[config.mk]
export PLATFORM = ihp-sg13g2
export DESIGN_NAME = uart_tx_arbiter
export DESIGN_NICKNAME = d
export VERILOG_FILES = /design/src/rtl/uart_tx_arbiter.sv
export SDC_FILE = /design/constraint.sdc
export NUM_CORES = 1
export LEC_CHECK = 0
export ABC_AREA = 1
export ABC_CLOCK_PERIOD_IN_PS = 3500
export BUFFER_PORTS_ARGS = -buffer_cell sg13g2_buf_2
export CORE_ASPECT_RATIO = 0.75
export CORE_MARGIN = 20
export CORE_UTILIZATION = 53
export DETAILED_ROUTE_END_ITERATION = 8
export PLACE_DENSITY_LB_ADDON = 0.15
export REMOVE_ABC_BUFFERS = 1
export SETUP_SLACK_MARGIN = 0.05
export SLEW_MARGIN = 20
export SYNTH_ARGS = -nofsm -noshare
export SYNTH_HDL_FRONTEND = slang
export SYNTH_SLANG_ARGS = --single-unit
[constraint.sdc]
create_clock -name clk -period 3.5 [get_ports clk]
set_input_delay 0.175 -clock clk [delete_from_list [all_inputs] [get_ports clk]]
set_output_delay 0.175 -clock clk [all_outputs]
set_load 0.01 [all_outputs]
[src/rtl/uart_tx_arbiter.sv]
// uart_tx_arbiter: round-robin share of one uart_tx between two NBYTES-wide block requesters.
// Optional UART_ARB_HEADER_EN prefixes each block with header byte 8'hA0 | grant_id.
module uart_tx_arbiter #(
  parameter int NBYTES   = 16,
  parameter int CLK_FREQ = 100_000_000
) (
  input  logic                  clk,
  input  logic                  rst,
  input  logic                  req0_valid,
  input  logic [8*NBYTES-1:0]   req0_data,
  output logic                  req0_ack,
  input  logic                  req1_valid,
  input  logic [8*NBYTES-1:0]   req1_data,
  output logic                  req1_ack,
  output logic [7:0]            tx_data,
  output logic                  tx_valid,
  input  logic                  tx_busy,
  output logic                  active,
  output logic                  grant_id
);
  localparam logic [1:0] IDLE    = 2'd0;
  localparam logic [1:0] ISSUE   = 2'd1;
  localparam logic [1:0] WAIT_HI = 2'd2;
  localparam logic [1:0] WAIT_LO = 2'd3;
`ifdef UART_ARB_HEADER_EN
  localparam int         SW   = 8*NBYTES + 8;
  localparam logic [7:0] LAST = 8'(NBYTES);
`else
  localparam int         SW   = 8*NBYTES;
  localparam logic [7:0] LAST = 8'(NBYTES - 1);
`endif
  if (NBYTES < 1 || NBYTES > 255 || CLK_FREQ < 1) begin : g_cfg_err
    $error("uart_tx_arbiter: NBYTES must be 1..255 and CLK_FREQ positive");
  end
  logic [1:0]          state;
  logic [7:0]          cnt;
  logic [SW-1:0]       sh;
  logic                last_grant;
  logic                pick1;
  logic [8*NBYTES-1:0] win_data;
  logic [SW-1:0]       load;
  // On a tie the requester that was not served last wins.
  assign pick1    = req1_valid & (~req0_valid | ~last_grant);
  assign win_data = pick1 ? req1_data : req0_data;
`ifdef UART_ARB_HEADER_EN
  assign load = {win_data, 7'h50, pick1};
`else
  assign load = win_data;
`endif
  always_ff @(posedge clk or posedge rst) begin
    if (rst) begin
      state      <= IDLE;
      cnt        <= '0;
      sh         <= '0;
      last_grant <= 1'b1;
      req0_ack   <= 1'b0;
      req1_ack   <= 1'b0;
      tx_data    <= '0;
      tx_valid   <= 1'b0;
      active     <= 1'b0;
      grant_id   <= 1'b0;
    end else begin
      req0_ack <= 1'b0;
      req1_ack <= 1'b0;
      tx_valid <= 1'b0;
      case (state)
        IDLE: if (req0_valid | req1_valid) begin
          sh         <= load;
          req0_ack   <= ~pick1;
          req1_ack   <= pick1;
          grant_id   <= pick1;
          last_grant <= pick1;
          active     <= 1'b1;
          cnt        <= '0;
          state      <= ISSUE;
        end
        ISSUE: begin
          tx_data  <= sh[7:0];
          tx_valid <= 1'b1;
          state    <= WAIT_HI;
        end
        WAIT_HI: if (tx_busy) state <= WAIT_LO;
        WAIT_LO: if (!tx_busy) begin
          sh     <= sh >> 8;
          cnt    <= cnt + 8'd1;
          state  <= (cnt == LAST) ? IDLE : ISSUE;
          active <= (cnt != LAST);
        end
      endcase
    end
  end
endmodule

==> impl_metrics.csv, run 1 <==
group,metric,value,unit
sta,fmax,0.4997,GHz
cts,h-tree-depth,5,
sta,fin_tns_setup,0,ps
placed_design,placed_area,0.01813,mm^2
synthesis,synthDistinctLibCells,25,
drt,first_pass_iters,4,
cts,insertion_delay,370,ps
final_layout,diodes,0,
floorplanning,coreArea,0.02813,mm^2
drt,ant_nets,0,
floorplanning,io_pins,274,
drt,detailedRoute.firstIterationViolations,399,
sta,period_needed,2001,ps
sta,slew_violations,0,
floorplanning,die_area,0.04420,mm^2
pwr,power_leakage,669.2,nW
grt,grt_use_total,10.65,%
floorplanning,core.rowCount,38,
sta,hold_violations,0,
grt,grt_pass1_vias,8551,
synthesis,syn-mean-instance-area,14.74,um^2
sta,tightest_slew,284.0,ps
sta,drv_fanout,1,
placed_design,gp_congestion,0.5803,
min_path,hp-class,"in2reg",
final_layout,drive_gt1_share,23.20,%
drt,finalWirelength,36.20,mm
synthesis,synth_top_area_share,48.68,%
cts,cts_root_buffer,"buf_8",
synthesis,synth_top_cell_by_area,"dfrbpq_1",
final_layout,fillers,1372,
run_status,violations,"max-fanout violations",
synthesis,syn_inst,1038,
placed_design,place.port_buffers,273,
cts,cts_buffers,49,
pwr,power_density,390.1,mW/mm^2
sta,finalCritPeriodShare,57.17,%
grt,grt_pass1_wl,55.23,mm
sta,rsz0062_at_grt,"no",
cts,cts_tree,"built",
setup_path,startpoint_type,"flip-flop",
final_layout,syn_to_final_growth,28.61,%
cts,clk_path_buf_depth,3,
drt,wl_per_cell,25.30,um
sta,maxSlewHeadroom,88.67,%
synthesis,synth_area_leaders,"dfrbpq_1, nand2b_1, a21oi_1, nand3_1, a22oi_1",
min_path,hold_start,"req0_data[127]",
synthesis,synthTopCellsByCount,"nand2b_1, dfrbpq_1, a21oi_1",
setup_path,crit_path_end_kind,"flip-flop",
grt,grt_max_degree,17,
sta,setup_viol,0,
setup_path,worstSetupPathType,"reg2reg",
floorplanning,die-height,187.1,um
cts,postCtsSetupRepairBufs,0,
job,drv_cap,0,
drt,avgViaCountPerCell,5.675,
floorplanning,nWellTaps,0,
cts,holdBufCountCts,0,
final_layout,design_area,0.01968,mm^2
floorplanning,initial_core_util,54.39,%
cts,path_clk_slew,30,ps
placed_design,dp_hpwl,29.41,mm
run_status,status,"finished, violations left",
setup_path,critPathRequiredTime,3740,ps
drt,drc,0,
pwr,total_power,7.676,mW
grt,grt_antenna_before_repair,0,
setup_path,cp_max_fo,8,
cts,cts.sinks,152,
synthesis,yosys_most_used_dff,"dfrbpq_1",
synthesis,netlist_area,0.01530,mm^2
synthesis,yosysSeqAreaShare,48.68,%
drt,vias,8121,
setup_path,regToRegStartpoint,"state[1]",
final_layout,layout.nets,1686,
pwr,ir_worst_vdd,0.005480,V
synthesis,ys_ff_latch,152,
synthesis,ys_warn_count,1,
final_layout,finish.utilization,69.96,%
sta,skew,4.982,ps
grt,overflow,0,
synthesis,synthMostInstantiatedCell,"nand2b_1",
setup_path,arrival,2240,ps
setup_path,startpoint,"state[1]",
floorplanning,die_x,236.2,um
cts,ctsResizeCount,0,
==> power by group <==
| group | switching [mW] | internal [mW] | total, mW |
|---|---|---|---|
| clock network | 0.597 | 1.36 | 1.96 |
| logic | 1.28 | 0.838 | 2.12 |
| registers | 0.231 | 3.37 | 3.60 |
| total | 2.11 | 5.56 | 7.68 |
==> layer usage <==
layer	wire length, um	share of wire (%)	global-route usage (%)	vias up
Metal1	-	-	-	4415
Metal2	19560	54	26.18	3616
Metal3	16270	45	17.37	90
Metal4	372	1.0	0.05074	0
Metal5	0	0	0	-
==> final timing paths <==
kind / to / slack (ps) / cells after the start
worst max-delay path: sh[51] / 1500 / 13
worst min-delay path: sh[127] / 30 / 3
worst max register to register: sh[51] / 1500 / 13
worst min register to register: sh[127] / 290 / 2
max in group asynchronous: sh[74] / 2340 / 6
min in group asynchronous: tx_data[0] / 210 / 2
==> layout make-up <==
cell class                      count  area, um^2  area share, %
Clock buffer                       49        1504          7.643
Clock inverter                      8       43.55         0.2213
Inverter                          105       577.0          2.932
Multi-Input combinational cell    696        6555          33.31
Sequential cell                   152        7446          37.84
Timing Repair Buffer              421        3553          18.05
==> cells by family after synthesis <==
logic type	share of synthesized area [%]
and+or+nand+nor	23.54
AOI/OAI and AO/OA	18.34
buffers and inverters	8.492
DFF	48.68
muxes	0.9489
==> critical path, cell delays in order (launching register included) <==
cell and delay, ps:
dfrbpq_1 220, inv_1 60, nand2_2 50, nor2_1 100, nor2_2 120, buf_1 190, buf_1 180, buf_1 160
buf_1 160, buf_1 140, buf_1 150, buf_1 180, a21oi_1 80, a22oi_1 90
==> registers in the layout (all words and copies together), names as in the netlist, 2 cells and up <==
register and flops:
cnt 8, sh 128, state 2, tx_data 8
==> cells in the final DEF (no fill, tap or decap) <==
cell and count:
mux2_1 8, a22oi_1 86, nor4_1 1, nand2b_1 200, nor3_2 1, nor2b_1 3
dfrbpq_1 152, a221oi_1 1, buf_16 16, nand2_2 3, nor3_1 3, nand4_1 1
buf_1 147, buf_8 33, a21o_1 2, nand2_1 34, inv_2 3, nor2_2 2
o21ai_1 84, inv_1 110, buf_2 274, nor2_1 21, nand3_1 106, nand3b_1 22
a21oi_1 118
==> per-stage QoR <==
step / hold slack [ps] / worst slack, ps / cells
4_1_cts: 2.923 / 1517 / 1431
5_1_grt: 21.19 / 1321 / 1431
6_report: 25.53 / 1499 / 1431
3_3_place_gp: 279.9 / 1565 / 1374
3_5_place_dp: 283.5 / 1487 / 1374
2_1_floorplan: 268.7 / -697.1 / 953
(Power assumes the default switching activity.)
==> run 2: changes to the inputs <==
Settings changed: ABC_AREA 1 to 0, ABC_CLOCK_PERIOD_IN_PS 3500 to 1800, CORE_UTILIZATION 53 to 49.
Clock period 3.5 ns to 1.8 ns, I/O delays scaled along.
==> run 2 against run 1 <==
  * The flow still finishes with violations (max-fanout violations)
  * Sequential power is 95% higher
  * Clock skew grew 2.5 ps
  * Die area grew 14%
  * Routed wire length rose by 25%
  * Register-to-register slack worse by 1400 ps
  * Global-route usage up 1.2 points
  * Largest cell class unchanged
==> impl_metrics.csv, run 2 <==
group,metric,value,unit
run_status,status,"finished, violations left",
run_status,violations,"max-fanout violations",
cts,h-tree-depth,5,
sta,fmax,0.6047,GHz
placed_design,gp_congestion,0.5869,
synthesis,synthXorXnorAreaFrac,0.4390,%
drt,wl_per_cell,27.33,um
final_layout,diodes,0,
placed_design,dp_hpwl,33.34,mm
sta,skew,7.470,ps
setup_path,crit-reg2reg-capture,"sh[77]",
final_layout,syn_to_final_growth,43.62,%
sta,slew_violations,0,
min_path,min_to,"sh[70]",
grt,grt_pass1_vias,10350,
setup_path,crit_path_end_kind,"flip-flop",
cts,clk_path_buf_depth,3,
sta,finalCritPeriodShare,91.87,%
setup_path,critPathRequiredTime,2050,ps
sta,rsz0062_at_grt,"yes",
cts,cts.sinks,152,
final_layout,regMostFlops,"sh",
synthesis,synth_top_area_share,45.04,%
synthesis,netlist_area,0.01653,mm^2
floorplanning,die_x,252.1,um
final_layout,design_area,0.02375,mm^2
synthesis,yosys_most_used_dff,"dfrbpq_1",
setup_path,startpoint_type,"flip-flop",
sta,maxSlewHeadroom,87.73,%
synthesis,syn_inst,1054,
setup_path,arrival,1910,ps
synthesis,syn-mean-instance-area,15.69,um^2
final_layout,finish.utilization,72.39,%
job,drv_cap,0,
floorplanning,io_pins,274,
drt,avgViaCountPerCell,5.830,
placed_design,placed_area,0.01900,mm^2
pwr,power_leakage,782.4,nW
cts,cts_buffers,49,
synthesis,ys_warn_count,1,
setup_path,worstSetupPathType,"reg2reg",
cts,cts_tree,"built",
floorplanning,die-height,199.1,um
synthesis,synthMostInstantiatedCell,"inv_1",
synthesis,yosysSeqAreaShare,45.04,%
floorplanning,initial_core_util,50.40,%
final_layout,largest_register_ffs,128,
final_layout,layout.nets,1910,
synthesis,synth_area_leaders,"dfrbpq_1, a221oi_1, inv_1, a21o_1, a22oi_1",
cts,cts_root_buffer,"buf_8",
sta,fin_tns_setup,0,ps
grt,overflow,0,
placed_design,place.port_buffers,273,
final_layout,layout.cells.most_common,"buf_2",
drt,ant_nets,0,
min_path,holdPathStages,4,
setup_path,reg2reg_depth,9,
synthesis,synthDistinctLibCells,29,
sta,tightest_slew,307.8,ps
synthesis,synth_compound_area_share,26.91,%
floorplanning,coreArea,0.03281,mm^2
cts,insertion_delay,370,ps
synthesis,synth_top_cell_by_area,"dfrbpq_1",
pwr,power_density,664.6,mW/mm^2
sta,drv_fanout,1,
sta,hold_violations,0,
floorplanning,nWellTaps,0,
synthesis,synthMuxAreaShare,0,%
grt,grt_antenna_before_repair,0,
setup_path,cp_max_fo,8,
setup_path,r2r_slack,150,ps
min_path,hp-class,"in2reg",
drt,finalWirelength,45.24,mm
floorplanning,die_area,0.05019,mm^2
floorplanning,core.rowCount,41,
synthesis,ys_ff_latch,152,
cts,path_clk_slew,30,ps
grt,grt_use_total,11.84,%
grt,grt_pass1_wl,70.06,mm
sta,period_needed,1654,ps
pwr,ir_worst_vdd,0.01205,V
synthesis,synth-simple-area-share,11.91,%
final_layout,mostFrequentLayoutCells,"buf_2, inv_1, dlygate4sd3_1, buf_1, dfrbpq_1",
synthesis,synth_comb_area_leader,"compound AO/OA/AOI/OAI gates",
drt,first_pass_iters,5,
grt,grt_max_degree,17,
min_path,hold_start,"req1_data[70]",
setup_path,regToRegStartpoint,"state[1]",
drt,vias,9649,
sta,setup_viol,0,
synthesis,synthTopCellsByCount,"inv_1, dfrbpq_1, a221oi_1",
final_layout,reg.largest.list,"sh (128), cnt (8), tx_data (8)",
final_layout,drive_gt1_share,21.45,%
drt,drc,0,
drt,detailedRoute.firstIterationViolations,486,
run 2: changes by cell type after synthesis, sizes merged, moves of 89 or more:
cell    change
inv       +112
nand3     -104
a21oi     -108
a221oi    +120
nand2b    -197
a21o       +89
run 2: metal layers:
layer | track usage, % | vias up | wire [um]
Metal1 | - | 4968 | -
Metal2 | 29.94 | 4451 | 24200
Metal3 | 18.62 | 230 | 19660
Metal4 | 0.2033 | 0 | 1386
Metal5 | 0 | - | 0
run 2: area by class of cell:
type                       instances  area (um^2)
clock buffer                      49         1504
clock inverter                     8        43.55
fill                            1454         9059
inverter                         217         1181
multi-input combinational        580         6499
sequential                       152         7446
timing repair buffer             649         7073
run 2: worst max path at each step:
stage	slack, ps	from	end	depth (start not counted)
after global placement	360	req1_valid	sh[65]	7
after global routing	40	state[1]	sh[77]	9
final	150	state[1]	sh[77]	9
after detailed placement	350	state[1]	sh[46]	7
after floorplan	-2300	state[1]	sh[0]	3
after CTS	60	last_grant	sh[103]	7
run 2: timing repair:
action / CTS / global route
hold endpoints to repair: 112 / 0
setup buffers: 0 / 1
hold buffers: 194 / 0
resized for setup: 0 / 12
setup endpoints to repair: 0 / 34
run 2: cells by family (layout without fill, tap and decap cells):
logic type | after synthesis | count (layout)
and+or+nand+nor | 212 | 212
buffers and inverters | 322 | 923
xor gates and xnor gates | 5 | 5
AOI/OAI and AO/OA | 363 | 363
DFF | 152 | 152
run 2: where the power goes:
| part | switching [mW] | internal (mW) |
|---|---|---|
| Combinational | 2.37 | 2.54 |
| Sequential | 0.440 | 6.59 |
| Clock | 1.19 | 2.65 |
run 2: stage by stage:
stage | std cells | hold slack, ps | setup slack, ps | total power, mW
2_1_floorplan | 949 | 231.4 | -2299 | 9.475
3_5_place_dp | 1403 | 277.2 | 345.7 | 11.27
3_3_place_gp | 1403 | 272.7 | 362.7 | 11.15
4_1_cts | 1654 | 0.001388 | 58.66 | 15.71
6_report | 1655 | 13.16 | 146.3 | 15.78
5_1_grt | 1655 | 4.743 | 42.06 | 16.52
run 2: worst max-delay path, cell delays in order, from the launching register on:
cell and delay [ps]:
dfrbpq_1 220, nor2_2 130, buf_4 150, buf_2 140
buf_2 140, buf_2 140, a22oi_1 80, a221oi_1 80
dlygate4sd3_1 390, a21o_1 60
==> run 3: changes to the inputs <==
Settings changed: PLACE_DENSITY set to 0.81, PLACE_DENSITY_LB_ADDON 0.15 to unset.
==> run 3 against run 2 <==
  * The flow still finishes with violations (max-fanout violations)
  * First-iteration DRC count is 56% higher
  * Register-to-register slack hardly changed
  * Die area stayed put
  * Cell count up 0.12%
  * Flip-flop and latch count unchanged
  * Setup slack worse by 15 ps
  * Critical path depth is 2 lower
  * Via count rose by 6.9%
  * Clock skew decreased by 1.1 ps
  * Clock power hardly changed
  * Critical path type unchanged
  * Fmax shrank 0.90%
  * Count of clock-buffer cells in the layout stayed put
  * Largest cell class unchanged
  * Largest power group unchanged
==> impl_metrics.csv, run 3 (same netlist as run 2, synthesis figures left out) <==
group,metric,value,unit
floorplanning,die_area,0.05019,mm^2
final_layout,drive_gt1_share,21.00,%
setup_path,worstSetupPathType,"reg2reg",
grt,overflow,0,
final_layout,diodes,0,
placed_design,gp_congestion,0.6230,
setup_path,reg2reg_depth,7,
grt,grt_use_total,12.89,%
cts,cts.sinks,152,
grt,metal2_usage,31.63,%
setup_path,crit_path_end_kind,"flip-flop",
pwr,ir_worst_vdd,0.01215,V
cts,insertion_delay,370,ps
final_layout,finish.utilization,72.60,%
sta,skew,6.356,ps
final_layout,layout.nets,1912,
sta,drv_fanout,1,
pwr,power_leakage,792.5,nW
cts,cts_root_buffer,"buf_8",
pwr,p_seq_share,44.4,%
sta,tightest_slew,460.8,ps
placed_design,dp_hpwl,34.30,mm
grt,grt_max_degree,17,
grt,busiest_layer,"Metal2",
final_layout,syn_to_final_growth,44.05,%
setup_path,r2r_slack,130,ps
drt,avgViaCountPerCell,6.223,
final_layout,layout.cells.most_common,"buf_2",
final_layout,finalNonFillerCells,1657,
floorplanning,core.rowCount,41,
run_status,violations,"max-fanout violations",
setup_path,arrival,1920,ps
pwr,power_density,667.3,mW/mm^2
sta,maxSlewHeadroom,81.62,%
cts,cts_buffers,49,
pwr,power_frac_clock,24.2,%
pwr,p_int,11.75,mW
grt,grt_pass1_wl,75.17,mm
floorplanning,io_pins,274,
drt,ant_nets,0,
setup_path,crit_path_cell_trace,"nand2b_1 > and3_2 > buf_2 > buf_1 > a221oi_1 > dlygate4sd3_1 > a21o_1",
floorplanning,coreArea,0.03281,mm^2
pwr,combPwrFrac,31.4,%
floorplanning,die-height,199.1,um
cts,h-tree-depth,5,
final_layout,design_area,0.02382,mm^2
min_path,holdPathStages,4,
min_path,min_to,"sh[93]",
cts,clk_path_buf_depth,3,
sta,rsz0062_at_grt,"yes",
setup_path,cp_max_fo,8,
pwr,total_power,15.89,mW
drt,detailedRoute.firstIterationViolations,759,
placed_design,placed_area,0.01898,mm^2
sta,period_needed,1669,ps
floorplanning,initial_core_util,50.40,%
drt,first_pass_iters,4,
min_path,hp-class,"in2reg",
sta,hold_violations,0,
setup_path,slowest_delay,410,ps
pwr,p_sw_share,26.08,%
final_layout,largest_register_ffs,128,
cts,cts_tree,"built",
placed_design,place.port_buffers,273,
job,drv_cap,0,
floorplanning,die_x,252.1,um
floorplanning,nWellTaps,0,
drt,wl_per_cell,29.93,um
drt,drc,0,
sta,fmax,0.5993,GHz
setup_path,critPathRequiredTime,2050,ps
grt,grt_antenna_before_repair,0,
drt,vias,10310,
setup_path,cp_slowest_cell,"dlygate4sd3_1",
sta,fin_tns_setup,0,ps
final_layout,regMostFlops,"sh",
drt,finalWirelength,49.59,mm
setup_path,regToRegStartpoint,"last_grant",
final_layout,mostFrequentLayoutCells,"buf_2, inv_1, dlygate4sd3_1, buf_1, dfrbpq_1",
cts,path_clk_slew,30,ps
pwr,p_sw,4.144,mW
grt,grt.metal3_usage,20.60,%
sta,slew_violations,0,
sta,finalCritPeriodShare,92.70,%
sta,setup_viol,0,
final_layout,reg.largest.list,"sh (128), cnt (8), tx_data (8)",
setup_path,startpoint_type,"flip-flop",
grt,grt_pass1_vias,10610,
placed_design,placedCellCount,1399,
setup_path,crit-reg2reg-capture,"sh[44]",
min_path,hold_start,"req1_data[93]",
grt,global_route.usage.metal4,0.7514,%
run_status,status,"finished, violations left",
-- run 3: cell count changes in the layout (fill, tap and decap cells not counted) --
| cell | previous run | this run |
|---|---|---|
| dlygate4sd3_1 | 194 | 200 |
| nand2b_2 | 1 | 0 |
| buf_1 | 154 | 156 |
| buf_4 | 5 | 3 |
| buf_2 | 294 | 288 |
| nand2b_1 | 2 | 3 |
| buf_8 | 35 | 37 |
-- run 3: how the worst max path moves through the flow --
stage,startpoint,endpoint,slack (ps),cells past startpoint
after floorplan,state[1],sh[0],-2300,3
after global placement,state[1],sh[83],400,7
after detailed placement,state[1],sh[81],330,7
after CTS,state[1],sh[44],80,7
after global routing,last_grant,sh[1],50,7
final,last_grant,sh[44],130,7
-- run 3: metrics by stage --
stage / worst slack [ps] / hold WS, ps
after detailed placement: 330.8 / 275.0
after floorplan: -2299 / 231.4
after global placement: 396.0 / 270.6
after CTS: 75.26 / 0.2326
after global routing: 46.30 / 1.787
final: 131.4 / 12.09
-- run 3: worst max-delay path: cells and delay by family, from the launching register on --
kind | cells | cell delay (ps)
buffers and inverters | 3 | 760
AND/OR/NAND/NOR | 2 | 380
AO/OA/AOI/OAI | 2 | 220
flip-flops | 1 | 190
-- run 3: layout make-up --
| class | instances | area [um^2] |
|---|---|---|
| repair buffers | 651 | 7149 |
| multi-input cells | 580 | 6494 |
| clock buffers | 49 | 1504 |
| fillers | 1379 | 8989 |
| inverters | 217 | 1181 |
| clock inverters | 8 | 43.55 |
| flip-flops and latches | 152 | 7446 |
-- run 3: timing repair --
| item | in CTS | in global routing |
|---|---|---|
| setup buffers | 0 | 1 |
| endpoints found under the setup margin | 0 | 28 |
| hold endpoints to repair | 115 | 2 |
| hold buffers | 198 | 2 |
| gates resized for setup | 0 | 5 |
-- run 3: routing by layer --
metal | wire length [um] | vias up
Metal1 | - | 4982
Metal2 | 24410 | 4803
Metal3 | 22000 | 521
Metal4 | 3146 | 6
Metal5 | 28 | -
-- run 3: power groups by stage --
stage / clock, mW / combinational [mW] / sequential [mW]
after floorplan: 0 / 2.54 / 6.94
after global placement: 0 / 4.03 / 7.02
after detailed placement: 0 / 4.14 / 7.07
after CTS: 3.85 / 4.81 / 7.03
after global routing: 4.03 / 5.42 / 7.14
final: 3.85 / 5.00 / 7.05
